File: config.mk
export PLATFORM = ihp-sg13g2
export DESIGN_NAME = rlbp_readout_fifo
export DESIGN_NICKNAME = d
export VERILOG_FILES = /design/src/rtl/rlbp_readout_fifo.sv
export SDC_FILE = /design/constraint.sdc
export NUM_CORES = 1
export LEC_CHECK = 0
export BUFFER_PORTS_ARGS = -buffer_cell sg13g2_buf_4
export CAP_MARGIN = 25
export CORE_ASPECT_RATIO = 1.2
export CORE_MARGIN = 18
export CORE_UTILIZATION = 35
export CTS_CLUSTER_DIAMETER = 80
export DETAILED_ROUTE_END_ITERATION = 6
export GPL_TIMING_DRIVEN = 0
export PLACE_DENSITY_LB_ADDON = 0.12
export REMOVE_ABC_BUFFERS = 1
export SYNTH_ARGS = -nofsm -noshare
export SYNTH_HDL_FRONTEND = slang
export SYNTH_SLANG_ARGS = --single-unit
File: constraint.sdc
create_clock -name wb_clk_i -period 1.34 [get_ports wb_clk_i]
set_input_delay 0.268 -clock wb_clk_i [delete_from_list [all_inputs] [get_ports wb_clk_i]]
set_output_delay 0.268 -clock wb_clk_i [all_outputs]
set_load 0.02 [all_outputs]
File: src/rtl/rlbp_readout_fifo.sv
// Readout buffer for the rlbp_macro serial result stream: deserializes LBP codes,
// tags each one with a 4-bit frame counter and queues it for a firmware pop interface.
module rlbp_readout_fifo #(
    parameter int CODE_W = 12,  // must not exceed 16 so the code stays clear of the tag field
    parameter int DEPTH  = 8,
    parameter int AW     = 3
) (
    input  logic          wb_clk_i,
    input  logic          wb_rst_n,
    input  logic          ser_clk_i,
    input  logic          ser_start_i,
    input  logic          ser_data_i,
    input  logic          ser_done_i,
    input  logic          rd_en_i,
    input  logic          clr_i,
    input  logic [AW:0]   irq_thr_i,
    output logic [31:0]   rd_data_o,
    output logic          empty_o,
    output logic          full_o,
    output logic [AW:0]   level_o,
    output logic          overflow_o,
    output logic          partial_o,
    output logic          irq_o
);

    localparam int ENTRY_W = CODE_W + 4;
    localparam int CW      = $clog2(CODE_W + 1);

    localparam logic [0:0] ST_IDLE    = 1'b0;
    localparam logic [0:0] ST_CAPTURE = 1'b1;

    // sync_p0/p1 carry {done, data, start, clk}; edge_p2 carries {done, start, clk}
    logic [3:0] sync_p0, sync_p1;
    logic [2:0] edge_p2;
    logic       clk_rise, start_rise, done_rise, data_bit;

    always_ff @(posedge wb_clk_i or negedge wb_rst_n) begin
        if (!wb_rst_n) begin
            sync_p0 <= '0;
            sync_p1 <= '0;
            edge_p2 <= '0;
        end else begin
            sync_p0 <= {ser_done_i, ser_data_i, ser_start_i, ser_clk_i};
            sync_p1 <= sync_p0;
            edge_p2 <= {sync_p1[3], sync_p1[1], sync_p1[0]};
        end
    end

    assign clk_rise   = sync_p1[0] & ~edge_p2[0];
    assign start_rise = sync_p1[1] & ~edge_p2[1];
    assign done_rise  = sync_p1[3] & ~edge_p2[2];
    assign data_bit   = sync_p1[2];

    // ---- deserializer ----
    logic [0:0]         state_q;
    logic [CODE_W-1:0]  shift_q, shift_nxt;
    logic [CW-1:0]      cnt_q, cnt_nxt;
    logic [3:0]         tag_q;
    logic               word_done;
    logic               push_pend_q;
    logic [ENTRY_W-1:0] push_word_q;
    logic               partial_q;

    always_comb begin
        shift_nxt = shift_q;
        cnt_nxt   = cnt_q;
        word_done = 1'b0;
        if (state_q == ST_CAPTURE && clk_rise) begin
            shift_nxt = {shift_q[CODE_W-2:0], data_bit};
            if (cnt_q == CW'(CODE_W - 1)) begin
                cnt_nxt   = '0;
                word_done = 1'b1;
            end else begin
                cnt_nxt = cnt_q + CW'(1);
            end
        end
    end

    always_ff @(posedge wb_clk_i or negedge wb_rst_n) begin
        if (!wb_rst_n) begin
            state_q     <= ST_IDLE;
            shift_q     <= '0;
            cnt_q       <= '0;
            tag_q       <= '0;
            push_pend_q <= 1'b0;
            push_word_q <= '0;
            partial_q   <= 1'b0;
        end else if (clr_i) begin
            state_q     <= ST_IDLE;
            cnt_q       <= '0;
            push_pend_q <= 1'b0;
            partial_q   <= 1'b0;
        end else begin
            push_pend_q <= word_done;
            if (word_done)
                push_word_q <= {tag_q, shift_nxt};
            case (state_q)
                ST_IDLE: begin
                    if (start_rise) begin
                        state_q <= ST_CAPTURE;
                        cnt_q   <= '0;
                    end
                end
                default: begin
                    // The bit on a coincident clock edge is shifted before done/start look at the count
                    shift_q <= shift_nxt;
                    cnt_q   <= cnt_nxt;
                    if (done_rise) begin
                        if (cnt_nxt != '0)
                            partial_q <= 1'b1;
                        cnt_q   <= '0;
                        state_q <= ST_IDLE;
                        tag_q   <= tag_q + 4'd1;
                    end else if (start_rise) begin
                        if (cnt_nxt != '0)
                            partial_q <= 1'b1;
                        cnt_q <= '0;
                    end
                end
            endcase
        end
    end

    // ---- FIFO ----
    logic [ENTRY_W-1:0] mem [DEPTH];
    logic [AW-1:0]      wr_ptr_q, rd_ptr_q;
    logic [AW:0]        level_q;
    logic               overflow_q, irq_q;
    logic               fifo_empty, fifo_full, push, pop, wr_ok;

    assign fifo_empty = (level_q == '0);
    assign fifo_full  = (level_q == (AW+1)'(DEPTH));
    assign push       = push_pend_q && !clr_i;
    assign pop        = rd_en_i && !fifo_empty && !clr_i;
    assign wr_ok      = push && (!fifo_full || pop);

    always_ff @(posedge wb_clk_i or negedge wb_rst_n) begin
        if (!wb_rst_n) begin
            for (int i = 0; i < DEPTH; i++)
                mem[i] <= '0;
        end else if (wr_ok) begin
            mem[wr_ptr_q] <= push_word_q;
        end
    end

    always_ff @(posedge wb_clk_i or negedge wb_rst_n) begin
        if (!wb_rst_n) begin
            wr_ptr_q   <= '0;
            rd_ptr_q   <= '0;
            level_q    <= '0;
            overflow_q <= 1'b0;
            irq_q      <= 1'b0;
        end else begin
            irq_q <= (irq_thr_i != '0) && (level_q >= irq_thr_i);
            if (clr_i) begin
                wr_ptr_q   <= '0;
                rd_ptr_q   <= '0;
                level_q    <= '0;
                overflow_q <= 1'b0;
            end else begin
                if (wr_ok)
                    wr_ptr_q <= wr_ptr_q + AW'(1);
                if (pop)
                    rd_ptr_q <= rd_ptr_q + AW'(1);
                if (push && !wr_ok)
                    overflow_q <= 1'b1;
                case ({wr_ok, pop})
                    2'b10:   level_q <= level_q + (AW+1)'(1);
                    2'b01:   level_q <= level_q - (AW+1)'(1);
                    default: level_q <= level_q;
                endcase
            end
        end
    end

    always_comb begin
        rd_data_o               = '0;
        rd_data_o[CODE_W-1:0]   = mem[rd_ptr_q][CODE_W-1:0];
        rd_data_o[19:16]        = mem[rd_ptr_q][ENTRY_W-1:CODE_W];
    end

    assign empty_o    = fifo_empty;
    assign full_o     = fifo_full;
    assign level_o    = level_q;
    assign overflow_o = overflow_q;
    assign partial_o  = partial_q;
    assign irq_o      = irq_q;

endmodule

; Word-level counts from Yosys, hierarchy flattened
; Index checks and enable logic that the tools add are counted.
[totals]
regBits = 190
inputBits = 12
output_inout_bits = 41
elab_cells = 107
[op_classes]
add_sub_neg = 6
magnitude_cmp = 4
eq_ne = 4
mux = 34
bitwise = 9
reduce_logical = 27
[ops]
columns = operator, n
row1 = bitwise mux 128 bit, 1
row2 = binary-select mux 16 bit (select 3 bit), 1
row3 = demux 16 bit (select 3 bit), 1
row4 = 2-to-1 mux 16 bit, 3
row5 = 2-to-1 mux 4 bit, 8
row6 = 2-to-1 mux 1 bit, 14
row7 = adder 4 x 1 -> 4 bit (second input constant), 3
row8 = 2-to-1 mux 12 bit, 1
row9 = 2-to-1 mux 3 bit, 4
row10 = nonzero test 3 bit, 3
row11 = == test 4 bit (second input constant), 2
row12 = greater-or-equal comparator 4 bit (second input constant), 2
row13 = logical AND 1 bit, 8
row14 = NOT 3 -> 4 bit, 2
row15 = one-hot mux 4 bit (2 select lines), 1
row16 = nonzero test 2 bit, 4
row17 = nonzero test 4 bit, 2
row18 = adder 3 x 1 -> 3 bit (second input constant), 2
row19 = AND reduction 2 bit, 3
row20 = greater-or-equal comparator 4 bit, 1
row21 = logical NOT 1 bit, 4
row22 = logical NOT 4 bit, 1
row23 = < comparator 4 x 1 -> 1 bit (second input constant), 1
row24 = NOT 1 bit, 4
row25 = other kinds (6), 8

; Longest topological paths before layout
; Gate-level depths: netlist of the first run.
[depth]
depth_word = 10
ltp_mapped = 8

; Least setup slack after synthesis of the first run
; Ideal clock, no wire load.
[synth_path]
path_kind = flip-flop to output port
startpoint = reg rd_ptr_q[0]
endpoint = out rd_data_o[10]
t_arrival_ns = 0.986
required_ns = 1.072
path_slack_ns = 0.086
stages_incl_launch_ff = 5
n_path_buf = 2
path_cell_list = dfrbpq_1 buf_2 buf_2 mux4_1 mux2_1
[synth_via]
elab_chain_len = 4
[synth_lines]
columns = element, line
row1 = from (decl), 126  ; logic [AW-1:0] wr_ptr_q, rd_ptr_q;
row2 = from (signal assigned), 164  ; rd_ptr_q <= rd_ptr_q + AW'(1);
row3 = NOT 3 -> 4 bit (implied by the code), 178  ; rd_data_o[CODE_W-1:0] = mem[rd_ptr_q][CODE_W-1:0];
row4 = binary-select mux 16 bit (select 3 bit), 178
row5 = 2-to-1 mux 16 bit (2 in series), n/a
row6 = to (decl), 17  ; output logic [31:0] rd_data_o,
; No other way between the ends. The select of a mux whose other input is x is not followed.

; Worst setup path in the final report of the first run
[layout_path]
startpoint = reg rd_ptr_q[0]
endpoint = out rd_data_o[4]
; Same word-level chain as after synthesis.

==> results.tsv, run 1 <==
metric	value	unit
clk_path_buf_depth	3	
grt_pass1_wl	47.2	mm
worstSetupEndpointType	primary output	
path_cells	buf_8 > buf_16 > mux4_1 > mux2_2 > buf_4	
switching_share	0.150	
postLayoutSetupSlackWorst	-0.261	ns
hold_path.class	input port to register	
design.core.area	46000	um^2
switching_power	2.08	mW
vdd_drop_max	4.63	mV
worst_pin_slew	0.312	ns
clk_latency	0.37	ns
crit_arrival	1.33	ns
slew_violations	0	
fin_util	0.427	
slowest_stage	dfrbpq_2	
worstPathMaxFanout	8	
maxSlewHeadroom	0.875	
yosys-top-cells-area	dfrbpq_1 57%, mux2_1 21%, mux4_1 7.5%, buf_16 2.8%, buf_1 1.9%	
ys.flop_type	dfrbpq_1	
cts_made_buffers	49	
die-height	272	um
clock-sinks	190	
start_util	0.354	
avgSynthCellArea	26.6	um^2
period_share	1.20	
synth_warnings	1	
drt_iter0_drc	219	
synth_seq_area_share	0.571	
fin_area	19600	um^2
synth_cell_types	37	
routed_wl	32.2	mm
cp_slowest_stage_delay	0.27	ns
violations	max-fanout violations, negative setup slack	
finalWeightedCongestion	0.512	
n_antenna_cell	0	
clockPowerShare	0.384	
synth_cells	613	
port_buffers	36	
fin_nets	810	
seqPwrFrac	0.566	
grt_pass1_vias	5933	
clock-root-buffer	buf_8	
drive_above_1_share	0.217	
layout_min_cycle_time	1.60	ns
placed_cells_incl_taps	684	
crit_required	1.07	ns
grt_max_degree	17	
finalSetupViolCount	17	
syn_to_final_growth	20.6	%
fin_cells	798	
power.total	13.8	mW
post-place-ws	-1.40	ns
final_hold_viol_count	0	
outcome	finished with violations	
final_cell_mix	186 x mux2_1, 184 x dfrbpq_1, 83 x buf_1	
overflow	0	
tap_cells	0	
cts-htree-levels	5	
clk_pin_slew	0.03	ns
wl_per_cell	40.3	um
path_buf_inv	3	
num_vias	5379	
vias_per_cell	6.74	
critPathLaunchType	register	
rows	62	
die-area	63400	um^2
gr-usage-all-layers	0.0678	
synthesis.area	16300	um^2
drt_pass1_iterations	4	
combPwrFrac	0.050	
critPathKind	register to primary output	
drc	0	
antenna_found_initial	0	
drv_cap	0	
clock_skew	0.00644	ns
ys_seq_elements	190	
cell_internal_pwr	11.7	mW
synth_top_area_cell	dfrbpq_1	
rsz0062_at_grt	yes	
cts_tree	built	
layout_commonest_cell	mux2_1	
hpwl	22.6	mm
synth_top_area_frac	0.571	
p_per_area	704	nW/um^2
p_leak	1820	nW
max_freq	624	MHz
cp_top_family	multiplexers	
num_io_pins	53	
placed_area	16500	um^2
drv_fanout	1	
die_w	233	um
ant_nets	0	
reg2reg_slack	0.02	ns
[routing by layer]
metal   wire length, um  up-vias  GRT usage
Metal2            17800     2605      0.172
Metal5                0        -          0
Metal1                -     2727          -
Metal4              252        0          0
Metal3            14100       47      0.107
[power by group through the flow]
stage                     Clock (mW)  Sequential [mW]  Combinational, mW
after detailed placement           0             7.88              0.604
after floorplan                    0             7.93              0.365
after global routing            5.61             7.82              0.732
after global placement             0             7.96              0.524
after CTS                       5.35             7.82              0.678
final                           5.30             7.82              0.697
[state kept, by name, summed over array words and instances, names as in the netlist]
register / flops
shift_q: 12
sync_p1: 4
rd_ptr_q: 3
tag_q: 4
state_q: 1
push_pend_q: 1
cnt_q: 4
mem: 128
partial_o: 1
wr_ptr_q: 3
sync_p0: 4
push_word_q: 16
irq_o: 1
edge_p2: 3
level_o: 4
overflow_o: 1
[worst reg2reg max path, delay by kind of cell (launching register included)]
kind | cells | stage delay (ns)
buffers and inverters | 6 | 0.58
DFF | 1 | 0.19
muxes | 1 | 0.18
and+or+nand+nor | 3 | 0.24
[synthesized netlist by cell type (6+ instances only)]
| library cell | count |
|---|---|
| a21oi_1 | 9 |
| buf_1 | 43 |
| buf_16 | 10 |
| buf_2 | 12 |
| buf_8 | 9 |
| dfrbpq_1 | 190 |
| inv_1 | 10 |
| mux2_1 | 187 |
| mux4_1 | 32 |
| nand2_1 | 7 |
| nand3_1 | 6 |
| nand4_1 | 8 |
| nor2_1 | 19 |
| nor2b_1 | 8 |
| nor4_1 | 6 |
| o21ai_1 | 6 |
[metrics by stage]
stage          setup TNS, ns  hold slack [ns]
5_1_grt                -5.54          0.00917
3_3_place_gp         -291.49            0.184
2_1_floorplan         -66.66            0.184
6_report               -3.50           0.0359
4_1_cts                -4.26           0.0194
3_5_place_dp         -161.60            0.184
[logic make-up (layout without fill, tap and decap cells)]
| group | Yosys count | in the layout | synth area share |
|---|---|---|---|
| and+or+nand+nor | 86 | 86 | 0.0509 |
| muxes | 220 | 220 | 0.284 |
| other | 1 | 16 | 0.000446 |
| AOI/OAI and AO/OA | 22 | 22 | 0.0138 |
| buffers and inverters | 86 | 256 | 0.0719 |
| xor gates and xnor gates | 8 | 8 | 0.00713 |
| DFF | 190 | 190 | 0.571 |
[layout make-up]
type	count	area (um^2)
Tie cell	16	116
Timing Repair Buffer	195	2820
Clock inverter	2	10.9
Clock buffer	49	1500
Fill cell	2583	26400
Multi-Input combinational cell	336	5810
Sequential cell	190	9320
Inverter	10	54.4
[what timing repair did]
| item | CTS | global route |
|---|---|---|
| hold buffers | 4 | 0 |
| pin swaps | 11 | 6 |
| setup endpoints to repair | 164 | 118 |
| endpoints found under the hold margin | 4 | 0 |
| resized for setup | 120 | 32 |
| setup buffers | 32 | 30 |
[path summary, 6_finish.rpt]
path,startpoint,to,cells past startpoint
setup / recovery,rd_ptr_q[0]$_DFFE_PN0P_,rd_data_o[4],5
hold / removal,clr_i,state_q$_DFF_PN0_,2
setup reg to reg,level_o[1]$_DFFE_PN0P_,mem[96]$_DFFE_PN0P_,10
hold reg to reg,sync_p0[2]$_DFF_PN0_,sync_p1[2]$_DFF_PN0_,0
max in group asynchronous,wb_rst_n,mem[31]$_DFFE_PN0P_,5
min in group asynchronous,wb_rst_n,shift_q[5]$_DFFE_PN0P_,3
Note: power is estimated with default switching activity, not from simulation.
==> run 2, diff against run 1 <==
- CORE_ASPECT_RATIO: 1.2 -> 0.75
- CTS_CLUSTER_DIAMETER: 80 -> 40
==> run 2 against run 1 <==
Against the previous run: the flow still finishes with violations (max-fanout violations, negative setup slack); sequential power barely moved; global-route usage fell by 0.31 points; wire length fell by 4.7%; sequential cell count did not move; non-clock buffer count fell by 14; worst hold slack improved by 0.0040 ns.
==> results.tsv, run 2 (synthesis results as in run 1) <==
metric	value	unit
slowest_stage	mux4_1	
top_register	mem	
holdPathStages	2	
violations	max-fanout violations, negative setup slack	
max_freq	665	MHz
postLayoutSetupSlackWorst	-0.164	ns
rows	49	
wl_metal2	16.3	mm
clk_pin_slew	0.03	ns
fillers	2604	
metal4WireLength	383	um
crit_path_frequent_cell	buf_8	
clock_skew	0.00447	ns
p_leak	1830	nW
top_regs	mem: 128 flops, push_word_q: 16 flops, shift_q: 12 flops	
start_util	0.354	
fin_util	0.423	
drv_fanout	1	
slew_violations	0	
crit_arrival	1.24	ns
worstPathMaxFanout	8	
finalWeightedCongestion	0.483	
tap_cells	0	
worstRegToRegCells	7	
antenna_found_initial	0	
overflow	0	
vdd_drop_max	6.62	mV
rsz0062_at_grt	yes	
fin_cells	784	
multi_input_area	5830	um^2
crit_required	1.07	ns
num_io_pins	53	
cts-htree-levels	5	
critPathLaunchType	register	
clock-sinks	190	
die-area	63500	um^2
outcome	finished with violations	
hold_path.class	input port to register	
num_vias	5289	
maxSlewHeadroom	0.892	
largest_reg_flops	128	
die_w	285	um
clock-root-buffer	buf_8	
regArea	9320	um^2
syn_to_final_growth	19.6	%
drt_iter0_drc	268	
cp_slowest_stage_delay	0.23	ns
layout_commonest_cell	mux2_1	
n_antenna_cell	0	
clk_path_buf_depth	3	
cts_made_buffers	49	
grt_max_degree	17	
routed_wl	30.6	mm
metal3_length	14.0	mm
finalHoldWorstSlack	0.0400	ns
finalSetupViolCount	16	
period_share	1.12	
final_hold_viol_count	0	
worstSetupEndpointType	primary output	
drc	0	
p_per_area	712	nW/um^2
ant_nets	0	
path_cells	buf_8 > buf_16 > mux4_1 > mux2_2 > buf_8	
grt_pass1_wl	46.2	mm
drt_pass1_iterations	4	
fin_nets	796	
critPathKind	register to primary output	
clk_latency	0.37	ns
placed_cells_incl_taps	685	
final_cell_mix	185 x mux2_1, 183 x dfrbpq_1, 83 x buf_1	
vias_per_cell	6.75	
design.core.area	46100	um^2
wl_per_cell	39.1	um
worst_pin_slew	0.270	ns
grt_pass1_vias	5929	
hpwl	21.1	mm
gr-usage-all-layers	0.0647	
layout_min_cycle_time	1.50	ns
drv_cap	0	
die-height	223	um
drive_above_1_share	0.208	
port_buffers	36	
cts_tree	built	
==> run 2: what timing repair did <==
item	in CTS	in global routing
gates cloned	0	0
setup buffers	29	17
setup endpoints to repair	165	165
hold buffers	4	0
endpoints found under the hold margin	4	0
pin swaps	9	9
resized for setup	107	38
==> run 2: final cells by class <==
class | instances | area share
clock buffer | 49 | 0.0772
clock inverter | 2 | 0.000559
inverter | 10 | 0.00289
multi-input combinational | 336 | 0.299
sequential | 190 | 0.478
tie | 16 | 0.00596
timing repair buffer | 181 | 0.136
==> run 2: worst paths after layout <==
path,startpoint,end,slack [ns]
min in group asynchronous,wb_rst_n,mem[89]$_DFFE_PN0P_,0.53
min reg2reg,sync_p0[0]$_DFF_PN0_,sync_p1[0]$_DFF_PN0_,0.19
min,clr_i,rd_ptr_q[0]$_DFFE_PN0P_,0.04
max in group asynchronous,wb_rst_n,irq_o$_DFF_PN0_,0.24
max,rd_ptr_q[0]$_DFFE_PN0P_,rd_data_o[17],-0.16
max reg2reg,state_q$_DFF_PN0_,push_word_q[8]$_DFFE_PN0P_,0.08
==> run 2: routing by layer <==
layer,part of all wire,GRT usage,up-vias
Metal4,0.013,0,0
Metal3,0.46,0.107,54
Metal5,0,0,-
Metal2,0.53,0.157,2524
Metal1,-,-,2711
==> run 2: per-stage QoR <==
stage / setup TNS, ns / worst slack, ns / power [mW] / cell area [um^2]
after global routing: -3.70 / -0.254 / 14.2 / 19500
after detailed placement: -105.52 / -0.933 / 8.48 / 16500
final: -2.19 / -0.164 / 13.9 / 19500
after floorplan: -66.66 / -0.922 / 8.29 / 15300
after global placement: -293.36 / -1.95 / 8.49 / 15800
after CTS: -2.86 / -0.209 / 13.9 / 19000
==> run 2: critical path: cells and delay by family, from the launching register on <==
kind,cells,cell delay [ns]
multiplexers,2,0.39
buffers and inverters,3,0.27
flip-flops,1,0.21
==> run 2: power breakdown <==
| part | switching, mW | internal [mW] |
|---|---|---|
| combinational | 0.290 | 0.446 |
| clock | 1.79 | 3.55 |
| sequential | 0.0422 | 7.77 |
